**src/rtl/lru_arbiter.sv**
```systemverilog
// Four-way least-recently-granted arbiter with a live LRU order export.
// Optional grant timeout/preemption is enabled with `define LRU_ARB_TIMEOUT_EN.
module lru_arbiter #(
  parameter int MAX_HOLD = 8
) (
  input  logic       clk,
  input  logic       rst,
  input  logic [3:0] req,
  output logic [3:0] gnt,
  output logic [1:0] gnt_id,
  output logic       busy,
  output logic [7:0] lru_order,
  output logic       preempt
);

  typedef enum logic [1:0] {
    IDLE    = 2'd0,
    GRANT   = 2'd1,
    RELEASE = 2'd2
  } state_e;

  state_e     state_q, state_d;
  logic [3:0] gnt_q, gnt_d;
  logic [1:0] gnt_id_q, gnt_id_d;
  logic       busy_q, busy_d;
  logic [7:0] lru_q, lru_d;

  logic       win_found_s;
  logic [1:0] win_id_s;
  logic [1:0] win_slot_s;
  logic [7:0] lru_upd_s;

  if (MAX_HOLD < 2) begin : g_bad_max_hold
    $error("lru_arbiter: MAX_HOLD must be at least 2");
  end

`ifdef LRU_ARB_TIMEOUT_EN
  localparam int HW = $clog2(MAX_HOLD + 1);
  logic [HW-1:0] hold_q, hold_d;
  logic          preempt_q, preempt_d;
  logic          others_s;

  assign others_s = |(req & ~gnt_q);
`endif

  // Winner search: walk slots from most to least recent so the lowest hit survives.
  always_comb begin
    logic       hit;
    logic [1:0] id;
    win_found_s = 1'b0;
    win_id_s    = 2'd0;
    win_slot_s  = 2'd0;
    for (int s = 3; s >= 0; s--) begin
      id          = lru_q[2*s +: 2];
      hit         = req[id];
      win_found_s = win_found_s | hit;
      win_id_s    = hit ? id : win_id_s;
      win_slot_s  = hit ? 2'(s) : win_slot_s;
    end
  end

  // Order after a grant: winner to slot 3, later slots slide down by one.
  always_comb begin
    lru_upd_s = 8'h00;
    for (int s = 0; s < 3; s++) begin
      lru_upd_s[2*s +: 2] = (2'(s) < win_slot_s) ? lru_q[2*s +: 2] : lru_q[2*s+2 +: 2];
    end
    lru_upd_s[7:6] = win_id_s;
  end

  // Next-state and registered-output decode.
  always_comb begin
    state_d  = state_q;
    gnt_d    = gnt_q;
    gnt_id_d = gnt_id_q;
    busy_d   = busy_q;
    lru_d    = lru_q;
`ifdef LRU_ARB_TIMEOUT_EN
    hold_d    = hold_q;
    preempt_d = 1'b0;
`endif
    case (state_q)
      IDLE: begin
        if (win_found_s) begin
          state_d  = GRANT;
          gnt_d    = 4'b0001 << win_id_s;
          gnt_id_d = win_id_s;
          busy_d   = 1'b1;
          lru_d    = lru_upd_s;
`ifdef LRU_ARB_TIMEOUT_EN
          hold_d   = {HW{1'b0}};
`endif
        end else begin
          busy_d = 1'b0;
        end
      end
      GRANT: begin
        if (!req[gnt_id_q]) begin
          state_d  = RELEASE;
          gnt_d    = 4'b0000;
          gnt_id_d = 2'd0;
          busy_d   = 1'b1;
`ifdef LRU_ARB_TIMEOUT_EN
        end else if ((hold_q >= HW'(MAX_HOLD - 1)) && others_s) begin
          state_d   = RELEASE;
          gnt_d     = 4'b0000;
          gnt_id_d  = 2'd0;
          busy_d    = 1'b1;
          preempt_d = 1'b1;
        end else begin
          // Saturate so a late competitor still sees the expiry condition.
          hold_d = (hold_q >= HW'(MAX_HOLD - 1)) ? hold_q : hold_q + HW'(1);
        end
`else
        end else begin
          busy_d = 1'b1;
        end
`endif
      end
      RELEASE: begin
        state_d = IDLE;
        busy_d  = 1'b0;
      end
      default: begin
        state_d  = IDLE;
        gnt_d    = 4'b0000;
        gnt_id_d = 2'd0;
        busy_d   = 1'b0;
        lru_d    = 8'hE4;
      end
    endcase
  end

  // State and output registers.
  always_ff @(posedge clk or posedge rst) begin
    if (rst) begin
      state_q  <= IDLE;
      gnt_q    <= 4'b0000;
      gnt_id_q <= 2'd0;
      busy_q   <= 1'b0;
      lru_q    <= 8'hE4;
    end else begin
      state_q  <= state_d;
      gnt_q    <= gnt_d;
      gnt_id_q <= gnt_id_d;
      busy_q   <= busy_d;
      lru_q    <= lru_d;
    end
  end

`ifdef LRU_ARB_TIMEOUT_EN
  // Hold counter and preempt pulse registers.
  always_ff @(posedge clk or posedge rst) begin
    if (rst) begin
      hold_q    <= {HW{1'b0}};
      preempt_q <= 1'b0;
    end else begin
      hold_q    <= hold_d;
      preempt_q <= preempt_d;
    end
  end

  assign preempt = preempt_q;
`else
  assign preempt = 1'b0;
`endif

  assign gnt       = gnt_q;
  assign gnt_id    = gnt_id_q;
  assign busy      = busy_q;
  assign lru_order = lru_q;

endmodule
```
**config.mk**
```make
export PLATFORM = ihp-sg13g2
export DESIGN_NAME = lru_arbiter
export DESIGN_NICKNAME = d
export VERILOG_FILES = /design/src/rtl/lru_arbiter.sv
export SDC_FILE = /design/constraint.sdc
export NUM_CORES = 1
export LEC_CHECK = 0
export BUFFER_PORTS_ARGS = -buffer_cell sg13g2_buf_1
export CORE_AREA = 20 20 83 86
export CTS_CLUSTER_SIZE = 8
export DETAILED_ROUTE_END_ITERATION = 7
export DIE_AREA = 0 0 103 106
export PLACE_DENSITY = 0.74
export REMOVE_ABC_BUFFERS = 1
export SYNTH_ARGS = -nofsm -noshare
export SYNTH_HDL_FRONTEND = slang
export SYNTH_SLANG_ARGS = --single-unit
```
**constraint.sdc**
```tcl
create_clock -name clk -period 1.91 [get_ports clk]
set_clock_uncertainty 0.15 [all_clocks]
set_input_delay 0.191 -clock clk [delete_from_list [all_inputs] [get_ports clk]]
set_output_delay 0.191 -clock clk [all_outputs]
set_load 0.1 [all_outputs]
```
**ihp-sg13g2_excerpts/config.mk**
```make
# Some lines of ihp-sg13g2/config.mk
# The design's config.mk overrides what is set with ?=.
export DONT_USE_CELLS += \
sg13g2_lgcp_1 \
sg13g2_sighold \
sg13g2_slgcp_1 \
sg13g2_dfrbp_2
export IO_PLACER_V ?= Metal2
export IO_PLACER_H ?= Metal3
export CORE_MARGIN ?= 17.5
export PLACE_DENSITY ?= 0.65
export MIN_ROUTING_LAYER    ?= Metal2
export MAX_ROUTING_LAYER    ?= Metal5
```
**ihp-sg13g2_excerpts/tech.lef**
```lef
# Some lines of ihp-sg13g2/lef/sg13g2_tech.lef
LAYER Metal2
  TYPE ROUTING ;
  DIRECTION VERTICAL ;
  PITCH 0.48 ;
  WIDTH 0.20 ;
END Metal2
LAYER Metal3
  TYPE ROUTING ;
  DIRECTION HORIZONTAL ;
  PITCH 0.42 ;
  WIDTH 0.20 ;
END Metal3
LAYER Metal4
  TYPE ROUTING ;
  DIRECTION VERTICAL ;
  PITCH 0.48 ;
  WIDTH 0.20 ;
END Metal4
LAYER Metal5
  TYPE ROUTING ;
  DIRECTION HORIZONTAL ;
  PITCH 0.42 ;
  WIDTH 0.20 ;
END Metal5
# Some lines of ihp-sg13g2/lef/sg13g2_stdcell.lef
SITE CoreSite
  CLASS CORE ;
  SIZE 0.48 BY 3.78 ;
END CoreSite
```
**ihp-sg13g2_excerpts/setRC.tcl**
```tcl
# Some lines of ihp-sg13g2/setRC.tcl
# Resistance in kohm and capacitance in pF, per um of wire. Final timing uses extracted values instead.
set_layer_rc -layer Metal2 -resistance 2.53519E-03 -capacitance 1.69121E-04
set_layer_rc -layer Metal3 -resistance 1.54329E-03 -capacitance 1.82832E-04
set_layer_rc -layer Metal4 -resistance 6.31424E-04 -capacitance 1.66454E-04
set_layer_rc -layer Metal5 -resistance 6.84051E-04 -capacitance 8.57431E-05
set_wire_rc -signal -resistance 2.07259E-03 -capacitance 1.73072E-04
set_wire_rc -clock -resistance 2.48603E-03 -capacitance 1.44812E-04
```
**ihp-sg13g2_excerpts/cells.lib**
```liberty
/* Excerpt of the cell library that the flow read, with its values unchanged. It holds, for a
   selection of cell families, the type with the most instances after synthesis (run 1). Some cells
   of the worst setup path after layout (run 1) are included. Delay tables are given for some arcs
   of that path, cut to the rows and columns near its slews and loads. Of an arc's conditions, only
   those that set its delay on the path are kept. Further tables are examples, with their first few
   index points only. Other cells, attributes and tables are omitted. */
/* ihp-sg13g2/lib/sg13g2_stdcell_typ_1p20V_25C.lib */
library (sg13g2_stdcell_typ_1p20V_25C) {
  delay_model : table_lookup;
  capacitive_load_unit (1,pf);
  leakage_power_unit : "1pW";
  time_unit : "1ns";
  voltage_unit : "1V";
  input_threshold_pct_fall : 50;
  input_threshold_pct_rise : 50;
  nom_temperature : 25;
  nom_voltage : 1.2;
  output_threshold_pct_fall : 50;
  output_threshold_pct_rise : 50;
  slew_lower_threshold_pct_fall : 20;
  slew_lower_threshold_pct_rise : 20;
  slew_upper_threshold_pct_fall : 80;
  slew_upper_threshold_pct_rise : 80;
  operating_conditions (sg13g2_stdcell_typ_1p20V_25C) {
    process : 1;
    temperature : 25;
    voltage : 1.2;
  }
  power_lut_template (POWER_7x7ds1) {
    variable_1 : input_transition_time;
    variable_2 : total_output_net_capacitance;
  }
  lu_table_template (TIMING_DELAY_7x7ds1) {
    variable_1 : input_net_transition;
    variable_2 : total_output_net_capacitance;
  }
  power_lut_template (passive_POWER_7x1ds1) {
    variable_1 : input_transition_time;
  }
  cell (sg13g2_buf_1) {
    area : 7.2576;
    pin (X) {
      direction : "output";
      function : "A";
      timing () {
        related_pin : "A";
        timing_sense : positive_unate;
        timing_type : combinational;
        cell_rise (TIMING_DELAY_7x7ds1) {
          index_1 ("0.0186, 0.0966");
          index_2 ("0.0234, 0.039");
          values ( \
            "0.115315, 0.158891", \
            "0.149228, 0.192875" \
          );
        }
      }
    }
    pin (A) {
      direction : "input";
      capacitance : 0.00226339;
    }
  }
  cell (sg13g2_dfrbpq_1) {
    area : 48.9888;
    cell_leakage_power : 510.516;
    pin (Q) {
      direction : "output";
      function : "IQ";
    }
    pin (CLK) {
      direction : "input";
      capacitance : 0.00276968;
      internal_power () {
        rise_power (passive_POWER_7x1ds1) {
          index_1 ("0.0186, 0.0966, 0.174");
          values ( \
            "0.0110468, 0.0106605, 0.0106869" \
          );
        }
      }
    }
    pin (D) {
      direction : "input";
      capacitance : 0.00141962;
    }
    pin (RESET_B) {
      direction : "input";
      capacitance : 0.00508666;
    }
    ff (IQ,IQN) {
      clear : "RESET_B'";
      clocked_on : "CLK";
      next_state : "D";
    }
  }
  cell (sg13g2_mux4_1) {
    area : 38.1024;
    pin (X) {
      direction : "output";
      function : "(A0*(!S0*!S1))+(A1*(S0*!S1))+(A2*(!S0*S1))+(A3*(S0*S1))";
      timing () {
        related_pin : "S0";
        timing_sense : negative_unate;
        timing_type : combinational;
        when : "(A2 * !A3 * S1)";
        cell_fall (TIMING_DELAY_7x7ds1) {
          index_1 ("0.0966, 0.174, 0.3294, 0.6408");
          index_2 ("0.001, 0.0234");
          values ( \
            "0.234428, 0.315231", \
            "0.259685, 0.3404", \
            "0.296848, 0.377372", \
            "0.352369, 0.433161" \
          );
        }
      }
    }
    pin (A0) {
      direction : "input";
      capacitance : 0.0027824;
    }
    pin (A1) {
      direction : "input";
      capacitance : 0.00275974;
    }
    pin (A2) {
      direction : "input";
      capacitance : 0.00278105;
    }
    pin (A3) {
      direction : "input";
      capacitance : 0.00284281;
    }
    pin (S0) {
      direction : "input";
      capacitance : 0.00824878;
    }
    pin (S1) {
      direction : "input";
      capacitance : 0.00501805;
    }
  }
  cell (sg13g2_nand2_1) {
    area : 7.2576;
    cell_leakage_power : 81.2456;
    pin (Y) {
      direction : "output";
      function : "!(A*B)";
    }
    pin (A) {
      direction : "input";
      capacitance : 0.00288593;
    }
    pin (B) {
      direction : "input";
      capacitance : 0.00297812;
    }
  }
  cell (sg13g2_nand3_1) {
    area : 9.072;
    pin (Y) {
      direction : "output";
      function : "!(A*B*C)";
      timing () {
        related_pin : "B";
        timing_sense : negative_unate;
        timing_type : combinational;
        cell_fall (TIMING_DELAY_7x7ds1) {
          index_1 ("0.0966, 0.174");
          index_2 ("0.001, 0.0234");
          values ( \
            "0.0793009, 0.223065", \
            "0.0964369, 0.254611" \
          );
        }
      }
    }
    pin (A) {
      direction : "input";
      capacitance : 0.00287977;
    }
    pin (B) {
      direction : "input";
      capacitance : 0.00300949;
    }
    pin (C) {
      direction : "input";
      capacitance : 0.00297917;
    }
  }
  cell (sg13g2_o21ai_1) {
    area : 9.072;
    cell_leakage_power : 126.64;
    pin (Y) {
      direction : "output";
      function : "!((A1+A2)*B1)";
      timing () {
        related_pin : "B1";
        timing_sense : negative_unate;
        timing_type : combinational;
        when : "(!A1 * A2)";
        cell_rise (TIMING_DELAY_7x7ds1) {
          index_1 ("0.0186, 0.0966, 0.174");
          index_2 ("0.001, 0.0234");
          values ( \
            "0.0262113, 0.103863", \
            "0.049992, 0.147256", \
            "0.0625123, 0.18345" \
          );
        }
      }
      internal_power () {
        related_pin : "B1";
        rise_power (POWER_7x7ds1) {
          index_1 ("0.0186, 0.0966, 0.174");
          index_2 ("0.001, 0.0234");
          values ( \
            "0.00172614, 0.00224959", \
            "0.00156982, 0.00200902", \
            "0.00172095, 0.00186158" \
          );
        }
      }
    }
    pin (A1) {
      direction : "input";
      capacitance : 0.00337155;
    }
    pin (A2) {
      direction : "input";
      capacitance : 0.0033406;
    }
    pin (B1) {
      direction : "input";
      capacitance : 0.00320963;
    }
  }
  cell (sg13g2_or2_1) {
    area : 9.072;
    pin (X) {
      direction : "output";
      function : "(A+B)";
      timing () {
        related_pin : "A";
        timing_sense : positive_unate;
        timing_type : combinational;
        cell_fall (TIMING_DELAY_7x7ds1) {
          index_1 ("0.0966, 0.174");
          index_2 ("0.001, 0.0234, 0.039");
          values ( \
            "0.122088, 0.187558, 0.223618", \
            "0.142595, 0.209748, 0.246085" \
          );
        }
      }
    }
    pin (A) {
      direction : "input";
      capacitance : 0.00246875;
    }
    pin (B) {
      direction : "input";
      capacitance : 0.00229712;
    }
  }
}
```
Use of the excerpt's cells after synthesis (run 1)
{"cell": "dfrbpq_1", "count": 17, "total_area_um2": 832.8}
{"cell": "o21ai_1", "count": 14, "total_area_um2": 127.0}
{"cell": "nand2_1", "count": 12, "total_area_um2": 87.1}
{"cell": "nand3_1", "count": 8, "total_area_um2": 72.6}
{"cell": "mux4_1", "count": 4, "total_area_um2": 152.4}
{"cell": "buf_1", "count": 4, "total_area_um2": 29.0}
{"cell": "or2_1", "count": 2, "total_area_um2": 18.1}
{"cell": "other types (18)", "count": 59, "total_area_um2": 661.9}
{"cell": "all cells", "count": 120, "total_area_um2": 1981.0}

Worst setup path after layout (run 1), arc by arc
Extracted parasitics: loads include the wires, and delays are computed at the effective capacitance, not at the whole load.
{"block": "layout_path_start", "path_kind": "register to register", "launch_clk_at_ns": 0.1864}
{"cell": "dfrbpq_1", "pins": "CLK to Q", "edges": "rise to rise", "wire_delay_in_ns": 0.0000, "input_slew_ns": 0.0546, "load_cap_pF": 0.0428, "arc_delay_ns": 0.2928, "t_out_ns": 0.4792}
{"cell": "mux4_1", "pins": "S0 to X", "edges": "rise to fall", "wire_delay_in_ns": 0.0005, "input_slew_ns": 0.1783, "load_cap_pF": 0.0220, "arc_delay_ns": 0.3363, "t_out_ns": 0.8159}
{"cell": "or2_1", "pins": "A to X", "edges": "fall to fall", "wire_delay_in_ns": 0.0002, "input_slew_ns": 0.1022, "load_cap_pF": 0.0339, "arc_delay_ns": 0.2132, "t_out_ns": 1.0293}
{"cell": "nor3_2", "pins": "C to Y", "edges": "fall to rise", "wire_delay_in_ns": 0.0005, "input_slew_ns": 0.1161, "load_cap_pF": 0.0074, "arc_delay_ns": 0.1033, "t_out_ns": 1.1331}
{"cell": "or3_2", "pins": "C to X", "edges": "rise to rise", "wire_delay_in_ns": 0.0000, "input_slew_ns": 0.0941, "load_cap_pF": 0.0214, "arc_delay_ns": 0.1382, "t_out_ns": 1.2713}
{"cell": "buf_1", "pins": "A to X", "edges": "rise to rise", "wire_delay_in_ns": 0.0001, "input_slew_ns": 0.0587, "load_cap_pF": 0.0271, "arc_delay_ns": 0.1428, "t_out_ns": 1.4142}
{"cell": "nand3_1", "pins": "B to Y", "edges": "rise to fall", "wire_delay_in_ns": 0.0003, "input_slew_ns": 0.1163, "load_cap_pF": 0.0038, "arc_delay_ns": 0.1021, "t_out_ns": 1.5166}
{"cell": "o21ai_1", "pins": "B1 to Y", "edges": "fall to rise", "wire_delay_in_ns": 0.0000, "input_slew_ns": 0.0750, "load_cap_pF": 0.0050, "arc_delay_ns": 0.0598, "t_out_ns": 1.5764}
{"block": "layout_path_end", "arrival_ns": 1.5765, "required_time_ns": 1.8118, "setup_slack_ns": 0.2353}

==> results of run 1 <==
[power by group]
part / switching [mW] / internal (mW)
Sequential: 0.134 / 0.704
Combinational: 0.753 / 0.323
Clock: 0.0787 / 0.0566
Total: 0.966 / 1.08
[sequential cells by signal (all words and copies together), names as in the netlist]
signal and cells:
state_q 2, busy 1, gnt 4, gnt_id 2, lru_order 8
[cell families after synthesis]
family                 Yosys count  synth area share (%)
AO/OA/AOI/OAI                   31                  15.5
flip-flops                      17                  42.0
other                            1                 0.366
buffers and inverters           19                  8.98
AND/OR/NAND/NOR                 39                  16.8
multiplexers                    13                  16.4
[final cells by class]
type | instances | area, um^2
clock buffers | 5 | 45.4
flip-flops and latches | 17 | 833
tie cells | 1 | 7.26
multi-input cells | 83 | 963
fillers | 219 | 1650
inverters | 10 | 54.4
repair buffers | 28 | 203
clock inverters | 3 | 16.3
[per-layer routing]
| layer | GRT usage [%] | vias to the layer above | part of all wire [%] |
|---|---|---|---|
| Metal1 | - | 486 | - |
| Metal3 | 7.67 | 21 | 45 |
| Metal4 | 0 | 0 | 2.6 |
| Metal2 | 13.1 | 453 | 52 |
| Metal5 | 0 | - | 0 |
[cells in the mapped netlist]
master / count / area share (%)
nand2_1: 12 / 4.4
nor2b_1: 1 / 0.46
or2_2: 1 / 0.55
buf_1: 4 / 1.5
inv_1: 10 / 2.7
nand3_1: 8 / 3.7
buf_4: 1 / 0.73
or2_1: 2 / 0.92
o21ai_1: 14 / 6.4
and2_1: 1 / 0.46
tielo: 1 / 0.37
buf_2: 1 / 0.46
mux4_1: 4 / 7.7
dfrbpq_1: 17 / 42
a22oi_1: 9 / 4.9
nor3_2: 1 / 0.82
a21oi_1: 6 / 2.7
a221oi_1: 1 / 0.73
mux2_1: 4 / 3.7
nand2b_1: 4 / 1.8
a21o_1: 1 / 0.64
buf_8: 3 / 3.6
or3_2: 1 / 0.73
mux2_2: 5 / 5.0
nor2_1: 8 / 2.9
[how the worst min path moves through the flow]
| stage | endpoint | cells after the start |
|---|---|---|
| 6_report | gnt[2] | 2 |
| 3_5_place_dp | gnt[2] | 2 |
| 3_3_place_gp | gnt[2] | 2 |
| 5_1_grt | gnt[2] | 2 |
| 2_1_floorplan | lru_order[5] | 2 |
| 4_1_cts | gnt[1] | 2 |
[critical path, cell delays in order, from the launching register on]
cell	delay, ns
dfrbpq_1	0.29
mux4_1	0.34
or2_1	0.21
nor3_2	0.10
or3_2	0.14
buf_1	0.14
nand3_1	0.10
o21ai_1	0.06
==> metrics.md, run 1 <==
| Metric | Value |
|---|---|
| Count of final setup violators | `0` |
| Sequential-to-total area share from yosys stat | `42.0%` |
| Pwr dens | `965 nW/um^2` |
| 1st-pass router iterations | `4` |
| CTS tree | `built` |
| Commonest cells after routing, fill and taps aside | `buf_1, dfrbpq_1, o21ai_1` |
| IO buf count | `20` |
| Post-layout net count | `152` |
| GRT overflow | `0` |
| Via Count | `960` |
| Synth Instances | `120` |
| WP data arrival | `1.58 ns` |
| Final cell count without fillers | `147` |
| Placement Setup Slack | `0.282 ns` |
| H-tree levels | `2` |
| Area Overhead vs Synth | `7.14%` |
| Setup bufs post-CTS | `0` |
| Synth Warn # | `1` |
| Largest net degree at the start of global routing | `9` |
| Status | `complete, no violations` |
| Wl on Metal2 | `1.90 mm` |
| Leak Pwr | `111 nW` |
| Vias in the first global route | `922` |
| CP Capture Type | `register` |
| Inserted Diodes | `0` |
| Total Power | `2.05 mW` |
| Via density | `6.53` |
| Post-cts resize count | `0` |
| Startpoint types | `register` |
| Synthesized flop and latch total | `17` |
| Initial Utilization | `52.5%` |
| Slew Limit Fails | `0` |
| Worst Hold Class | `in2async` |
| Initial antenna violation count | `0` |
| Die area | `10900 um^2` |
| Core Region | `3770 um^2` |
| First-pass GRT wire length | `5.77 mm` |
| Metal4 routed WL | `95 um` |
| Final Cycle Share | `87.7%` |
| Die X | `103 um` |
| Ratio of cells with drive above 1 in the final layout | `8.84%` |
| Critical Path Sink | `gnt[1]` |
| Netlist cell types | `25` |
| Metal3 wire len | `1.66 mm` |
| Hold buffer count at CTS | `0` |
| WP data required | `1.81 ns` |
| Critical path class | `reg2reg` |
| Post-route ant nets | `0` |
| Crit path time final | `1.67 ns` |
| Reg-to-Reg Start | `lru_order[0]` |
| RSZ-0062 raised after global routing | `false` |
| DP Cell Count | `139` |
| Detail Placement HPWL | `2.89 mm` |
| Die H | `106 um` |
| Rel. slew slack | `82.7%` |
| Max-cap violation count | `0` |
| Final setup TNS | `0 ns` |
| R2r setup slk | `0.24 ns` |
| WL/cell | `24.9 um` |
| Clock buffer depth | `2` |
| Dpl cell area | `2060 um^2` |
| Fin worst setup slack | `0.235 ns` |
| Layout Cell Area excl Fill | `2120 um^2` |
| Most common cell after layout, fill and taps aside | `buf_1` |
| Crit path max fanout | `7` |
| Reg-to-Reg End | `gnt[1]` |
| CTS Buf Count | `5` |
| Row cnt | `16` |
| Number of remaining DRC errors | `0` |
| Max-fanout violation count | `0` |
| Tightest Pin Transition | `0.434 ns` |
| GR Util All Layers | `4.98%` |
| Setup crit start | `lru_order[0]` |
| Well Taps | `0` |
| Final hold violation count | `0` |
| Fin util | `56.3%` |
| Reg clk slew, reported paths | `0.05 ns` |
| Fmax | `597 MHz` |
| Root buf cell | `buf_2` |
| Cell Area, Synth | `1980 um^2` |
| Placer congestion estimate | `0.494` |
| Minimum hold slack | `0.118 ns` |
| Final WL | `3.65 mm` |
| I/O pin total | `22` |
| Maximum VDD drop | `0.00855 V` |
| DR iter-0 viols | `139` |
| Syn Area/Cell | `16.5 um^2` |
| Sinks on the clock net | `17` |
| Depth of the worst register-to-register path | `7` |
| Skew-Pair Late Insertion Delay | `0.19 ns` |
No activity file was read; power rests on OpenSTA's default activity.
==> inputs of run 2 (changes only) <==
CORE_AREA = 22 22 85 88   (was 20 20 83 86)
DIE_AREA = 0 0 107 110   (was 0 0 103 106)
==> run 2 against run 1 <==
  * Sequential cell count unchanged
  * Highest routed layer is now Metal5
  * Utilization fell by 3.7 points
  * Non-clock buffer count unchanged
  * Final area unchanged
  * Worst hold slack improved by 0.011 ns
  * Fmax is 1.1% lower
  * Global-route usage decreased by 0.27 points
  * Total power about the same
  * Clock-buffer cell count stayed put
  * Register-to-register slack worse by 0.02 ns
==> metrics.md, run 2 (synthesis results as in run 1) <==
| Metric | Value |
|---|---|
| Status | `complete, no violations (unchanged)` |
| Final setup TNS | `0 ns (unchanged)` |
| Max reg flops | `8 (unchanged)` |
| WL/cell | `24.6 um (was 24.9 um)` |
| Area Overhead vs Synth | `7.14% (unchanged)` |
| Rel. slew slack | `82.9% (was 82.7%)` |
| Ratio of cells with drive above 1 in the final layout | `8.84% (unchanged)` |
| GR Util All Layers | `4.71% (was 4.98%)` |
| Vias in the first global route | `925 (was 922)` |
| Total Power | `2.05 mW (about the same)` |
| Clock buffer depth | `2 (unchanged)` |
| H-tree levels | `2 (unchanged)` |
| Crit path time final | `1.69 ns (was 1.67 ns)` |
| Startpoint types | `register (unchanged)` |
| IO buf count | `20 (unchanged)` |
| Sinks on the clock net | `17 (unchanged)` |
| Crit path max fanout | `7 (unchanged)` |
| Final cell count without fillers | `147 (unchanged)` |
| CTS Buf Count | `5 (unchanged)` |
| Well Taps | `0 (unchanged)` |
| Post-cts resize count | `0 (unchanged)` |
| Root buf cell | `buf_2 (unchanged)` |
| Setup bufs post-CTS | `0 (unchanged)` |
| Max-fanout violation count | `0 (unchanged)` |
| Fmax | `591 MHz (was 597 MHz)` |
| Number of remaining DRC errors | `0 (unchanged)` |
| Commonest cells after routing, fill and taps aside | `buf_1, dfrbpq_1, o21ai_1 (unchanged)` |
| CTS tree | `built (unchanged)` |
| Post-layout net count | `152 (unchanged)` |
| Via Count | `919 (was 960)` |
| Die H | `110 um (was 106 um)` |
| Final WL | `3.62 mm (was 3.65 mm)` |
| Register Area | `833 um^2 (unchanged)` |
| Worst Hold Class | `in2async (unchanged)` |
| Initial Utilization | `49.0% (was 52.5%)` |
| Critical path class | `reg2reg (unchanged)` |
| I/O pin total | `22 (unchanged)` |
| Via density | `6.25 (was 6.53)` |
| Hold buffer count at CTS | `0 (unchanged)` |
| Post-route ant nets | `0 (unchanged)` |
| WP data arrival | `1.60 ns (was 1.58 ns)` |
| CP Capture Type | `register (unchanged)` |
| Max-cap violation count | `0 (unchanged)` |
| DP Cell Count | `139 (unchanged)` |
| Count of final setup violators | `0 (unchanged)` |
| Fillers | `247 (was 219)` |
| Skew-Pair Late Insertion Delay | `0.18 ns (was 0.19 ns)` |
| Core Region | `4040 um^2 (was 3770 um^2)` |
| DR iter-0 viols | `140 (was 139)` |
| Multi-input logic area | `963 um^2 (unchanged)` |
| Initial antenna violation count | `0 (unchanged)` |
| Die area | `11800 um^2 (was 10900 um^2)` |
| WP data required | `1.81 ns (about the same)` |
| Depth of the worst register-to-register path | `7 (unchanged)` |
| Inserted Diodes | `0 (unchanged)` |
| Final Cycle Share | `88.6% (was 87.7%)` |
| Pwr dens | `965 nW/um^2 (about the same)` |
| Reg-to-Reg Start | `lru_order[0] (unchanged)` |
| First-pass GRT wire length | `5.95 mm (was 5.77 mm)` |
| Row cnt | `17 (was 16)` |
| Tightest Pin Transition | `0.429 ns (was 0.434 ns)` |
| RSZ-0062 raised after global routing | `false (unchanged)` |
| Placer congestion estimate | `0.490 (was 0.494)` |
| GRT overflow | `0 (unchanged)` |
| Die X | `107 um (was 103 um)` |
| Final hold violation count | `0 (unchanged)` |
| Slew Limit Fails | `0 (unchanged)` |
| Most common cell after layout, fill and taps aside | `buf_1 (unchanged)` |
| Largest net degree at the start of global routing | `9 (unchanged)` |
| Maximum VDD drop | `0.00605 V (was 0.00855 V)` |
| Detail Placement HPWL | `2.84 mm (was 2.89 mm)` |
| Reg-to-Reg End | `gnt_id[0] (was gnt[1])` |
| Reg clk slew, reported paths | `0.05 ns (about the same)` |
| R2r setup slk | `0.22 ns (was 0.24 ns)` |
| Leak Pwr | `126 nW (was 111 nW)` |
| 1st-pass router iterations | `4 (unchanged)` |
-- run 2: cell counts in the layout (fill, tap and decap cells not counted) --
No cell type changed its count.
-- run 2: worst max-delay path, stage by stage, from the launching register on --
cell and delay (ns):
dfrbpq_1 0.30, mux4_1 0.35, or2_1 0.21, nor3_2 0.12, or3_2 0.15, buf_1 0.14
nand3_1 0.10, o21ai_1 0.06
-- run 2: final cells by class --
| class | instances | share of cell area, % |
|---|---|---|
| tie cells | 1 | 0.342 |
| clock buffers | 5 | 2.14 |
| multi-input cells | 83 | 45.4 |
| flip-flops and latches | 17 | 39.2 |
| inverters | 10 | 2.56 |
| clock inverters | 3 | 0.769 |
| repair buffers | 28 | 9.57 |
-- run 2: metal layers --
layer   wire length (um)  vias to the layer above  GRT usage (%)  part of all wire, %
Metal5                20                        -              0                 0.55
Metal4                96                        2              0                  2.7
Metal3              1630                       21           7.10                   45
Metal2              1870                      408           12.3                   52
Metal1                 -                      488              -                    -
-- run 2: worst max-delay path by stage --
stage          cells past startpoint   endpoint          from  slack [ns]
2_1_floorplan                      6     gnt[3]  lru_order[0]        0.14
3_3_place_gp                       7     gnt[0]  lru_order[0]        0.33
3_5_place_dp                       7  gnt_id[0]  lru_order[0]        0.25
4_1_cts                            7  gnt_id[0]  lru_order[0]        0.23
5_1_grt                            7  gnt_id[0]  lru_order[0]        0.11
6_report                           7  gnt_id[0]  lru_order[0]        0.22
-- run 2: through the flow --
step | setup WS (ns) | utilization, % | area, um^2 | hold WS [ns]
after floorplan | 0.138 | - | 1860 | 0.144
after global placement | 0.334 | 51.0 | 2060 | 0.133
after detailed placement | 0.251 | 51.0 | 2060 | 0.136
after CTS | 0.230 | 52.5 | 2120 | 0.123
after global routing | 0.114 | 52.5 | 2120 | 0.112
final | 0.217 | 52.5 | 2120 | 0.129
-- run 2: power breakdown --
group          internal [mW]  switching, mW  total, mW
sequential             0.704          0.133      0.837
clock                 0.0565         0.0763      0.133
combinational          0.324          0.754       1.08
==> inputs of run 3 (changes only) <==
CORE_AREA = default   (was 22 22 85 88)
CORE_MARGIN = 22   (was default)
CORE_UTILIZATION = 50   (was default)
DIE_AREA = default   (was 0 0 107 110)
PLACE_DENSITY = 0.73   (was 0.74)
==> run 3 against run 2 <==
  * Fmax grew 1.5%
  * Global-route usage grew 0.086 points
  * Sequential share of layout area shrank 0.13 points
  * Via count grew 2.9%
  * Critical path type unchanged
  * Largest cell class unchanged
  * First-iteration DRC count shrank 33%
  * Die area shrank 2.8%
  * Wire length shrank 1.8%
  * Worst hold slack gained 0.023 ns
  * Setup slack gained 0.025 ns
==> metrics.md, run 3 (synthesis results as in run 1) <==
| Metric | Value |
|---|---|
| WL/cell | `24.0 um (was 24.6 um)` |
| Die X | `107 um (about the same)` |
| Initial antenna violation count | `0 (unchanged)` |
| DR iter-0 viols | `94 (was 140)` |
| Count of final setup violators | `0 (unchanged)` |
| Most common cell after layout, fill and taps aside | `buf_1 (unchanged)` |
| I/O pin total | `22 (unchanged)` |
| GR Util All Layers | `4.79% (was 4.71%)` |
| Rel. slew slack | `82.7% (was 82.9%)` |
| Initial Utilization | `52.5% (was 49.0%)` |
| First-pass GRT wire length | `5.76 mm (was 5.95 mm)` |
| Core Region | `3770 um^2 (was 4040 um^2)` |
| Max-fanout violation count | `0 (unchanged)` |
| Post-cts resize count | `0 (unchanged)` |
| Hold buffer count at CTS | `0 (unchanged)` |
| CTS tree | `built (unchanged)` |
| Post-layout net count | `153 (was 152)` |
| Maximum VDD drop | `0.00751 V (was 0.00605 V)` |
| Final setup TNS | `0 ns (unchanged)` |
| Final WL | `3.55 mm (was 3.62 mm)` |
| Crit path max fanout | `7 (unchanged)` |
| Clock buffer depth | `2 (unchanged)` |
| Setup bufs post-CTS | `0 (unchanged)` |
| Max reg flops | `8 (unchanged)` |
| Die area | `11400 um^2 (was 11800 um^2)` |
| Inserted Diodes | `0 (unchanged)` |
| Via Count | `946 (was 919)` |
| Via density | `6.39 (was 6.25)` |
| WP data arrival | `1.56 ns (was 1.60 ns)` |
| IO buf count | `20 (unchanged)` |
| Placer congestion estimate | `0.513 (was 0.490)` |
| Startpoint types | `register (unchanged)` |
| Post-route ant nets | `0 (unchanged)` |
| Fmax | `600 MHz (was 591 MHz)` |
| GRT overflow | `0 (unchanged)` |
| Final Cycle Share | `87.3% (was 88.6%)` |
| Status | `complete, no violations (unchanged)` |
| 1st-pass router iterations | `4 (unchanged)` |
| Critical path class | `reg2reg (unchanged)` |
| CP Capture Type | `register (unchanged)` |
| Vias in the first global route | `925 (unchanged)` |
| Detail Placement HPWL | `2.84 mm (unchanged)` |
| Tightest Pin Transition | `0.434 ns (was 0.429 ns)` |
| Leak Pwr | `112 nW (was 126 nW)` |
| H-tree levels | `2 (unchanged)` |
| Slew Limit Fails | `0 (unchanged)` |
| Sinks on the clock net | `17 (unchanged)` |
| Crit path time final | `1.67 ns (was 1.69 ns)` |
| Number of remaining DRC errors | `0 (unchanged)` |
| Worst Hold Class | `in2async (unchanged)` |
| Fin worst setup slack | `0.242 ns (was 0.217 ns)` |
| Largest net degree at the start of global routing | `9 (unchanged)` |
| Row cnt | `16 (was 17)` |
| WP data required | `1.81 ns (about the same)` |
| Reg clk slew, reported paths | `0.05 ns (about the same)` |
| RSZ-0062 raised after global routing | `false (unchanged)` |
| Placement Setup Slack | `0.263 ns (was 0.251 ns)` |
| Pwr dens | `958 nW/um^2 (was 965 nW/um^2)` |
| Commonest cells after routing, fill and taps aside | `buf_1, dfrbpq_1, o21ai_1 (unchanged)` |
| Skew-Pair Late Insertion Delay | `0.18 ns (about the same)` |
| CTS Buf Count | `5 (unchanged)` |
| Max-cap violation count | `0 (unchanged)` |
| Final hold violation count | `0 (unchanged)` |
| Root buf cell | `buf_2 (unchanged)` |
| Die H | `107 um (was 110 um)` |
| Ratio of cells with drive above 1 in the final layout | `8.78% (was 8.84%)` |
| Total Power | `2.04 mW (was 2.05 mW)` |
| Well Taps | `0 (unchanged)` |
| Area Overhead vs Synth | `7.51% (was 7.14%)` |
==> run 3: changes by cell type in the layout (fill, tap and decap cells not counted), sizes merged <==
| cell | before | now |
|---|---|---|
| buf | 33 | 34 |
==> run 3: final timing paths <==
path | cells after the start | slack [ns] | end | startpoint
worst min-delay path | 2 | 0.15 | gnt[1] | rst
min in group clk | 2 | 0.15 | gnt[3] | gnt[3]
worst max-delay path | 7 | 0.24 | gnt[0] | lru_order[0]
worst min register to register | 2 | 0.15 | gnt[3] | gnt[3]
max in group asynchronous | 3 | 1.21 | lru_order[1] | rst
worst max register to register | 7 | 0.24 | gnt[0] | lru_order[0]
==> run 3: where the power goes <==
| group | switching, mW | internal (mW) |
|---|---|---|
| Sequential | 0.132 | 0.704 |
| Combinational | 0.748 | 0.327 |
| Clock | 0.0738 | 0.0565 |
| Total | 0.954 | 1.09 |
==> run 3: worst max-delay path: stages, from the launching register on <==
cell,delay [ns]
dfrbpq_1,0.29
mux4_1,0.34
or2_1,0.20
nor3_2,0.10
or3_2,0.14
buf_1,0.15
nand3_1,0.11
o21ai_1,0.06
==> run 3: stage by stage <==
step	instances	cell area [um^2]	hold WS (ns)	util, %
3_3_place_gp	140	2070	0.135	54.8
4_1_cts	148	2130	0.151	56.4
5_1_grt	148	2130	0.155	56.4
2_1_floorplan	111	1860	0.144	-
6_report	148	2130	0.152	56.4
3_5_place_dp	140	2070	0.136	54.8
==> run 3: layer usage <==
metal	vias to the layer above	global-route usage, %	wire length (um)
Metal1	488	-	-
Metal2	425	12.2	1770
Metal3	33	7.60	1620
Metal4	0	0	162
Metal5	-	0	0
==> run 3: area by class of cell <==
cell class                 instances  area (um^2)
fill                             209         1640
multi-input combinational         83          963
sequential                        17          833
timing repair buffer              29          210
inverter                          10         54.4
clock buffer                       5         45.4
clock inverter                     3         16.3
tie                                1         7.26
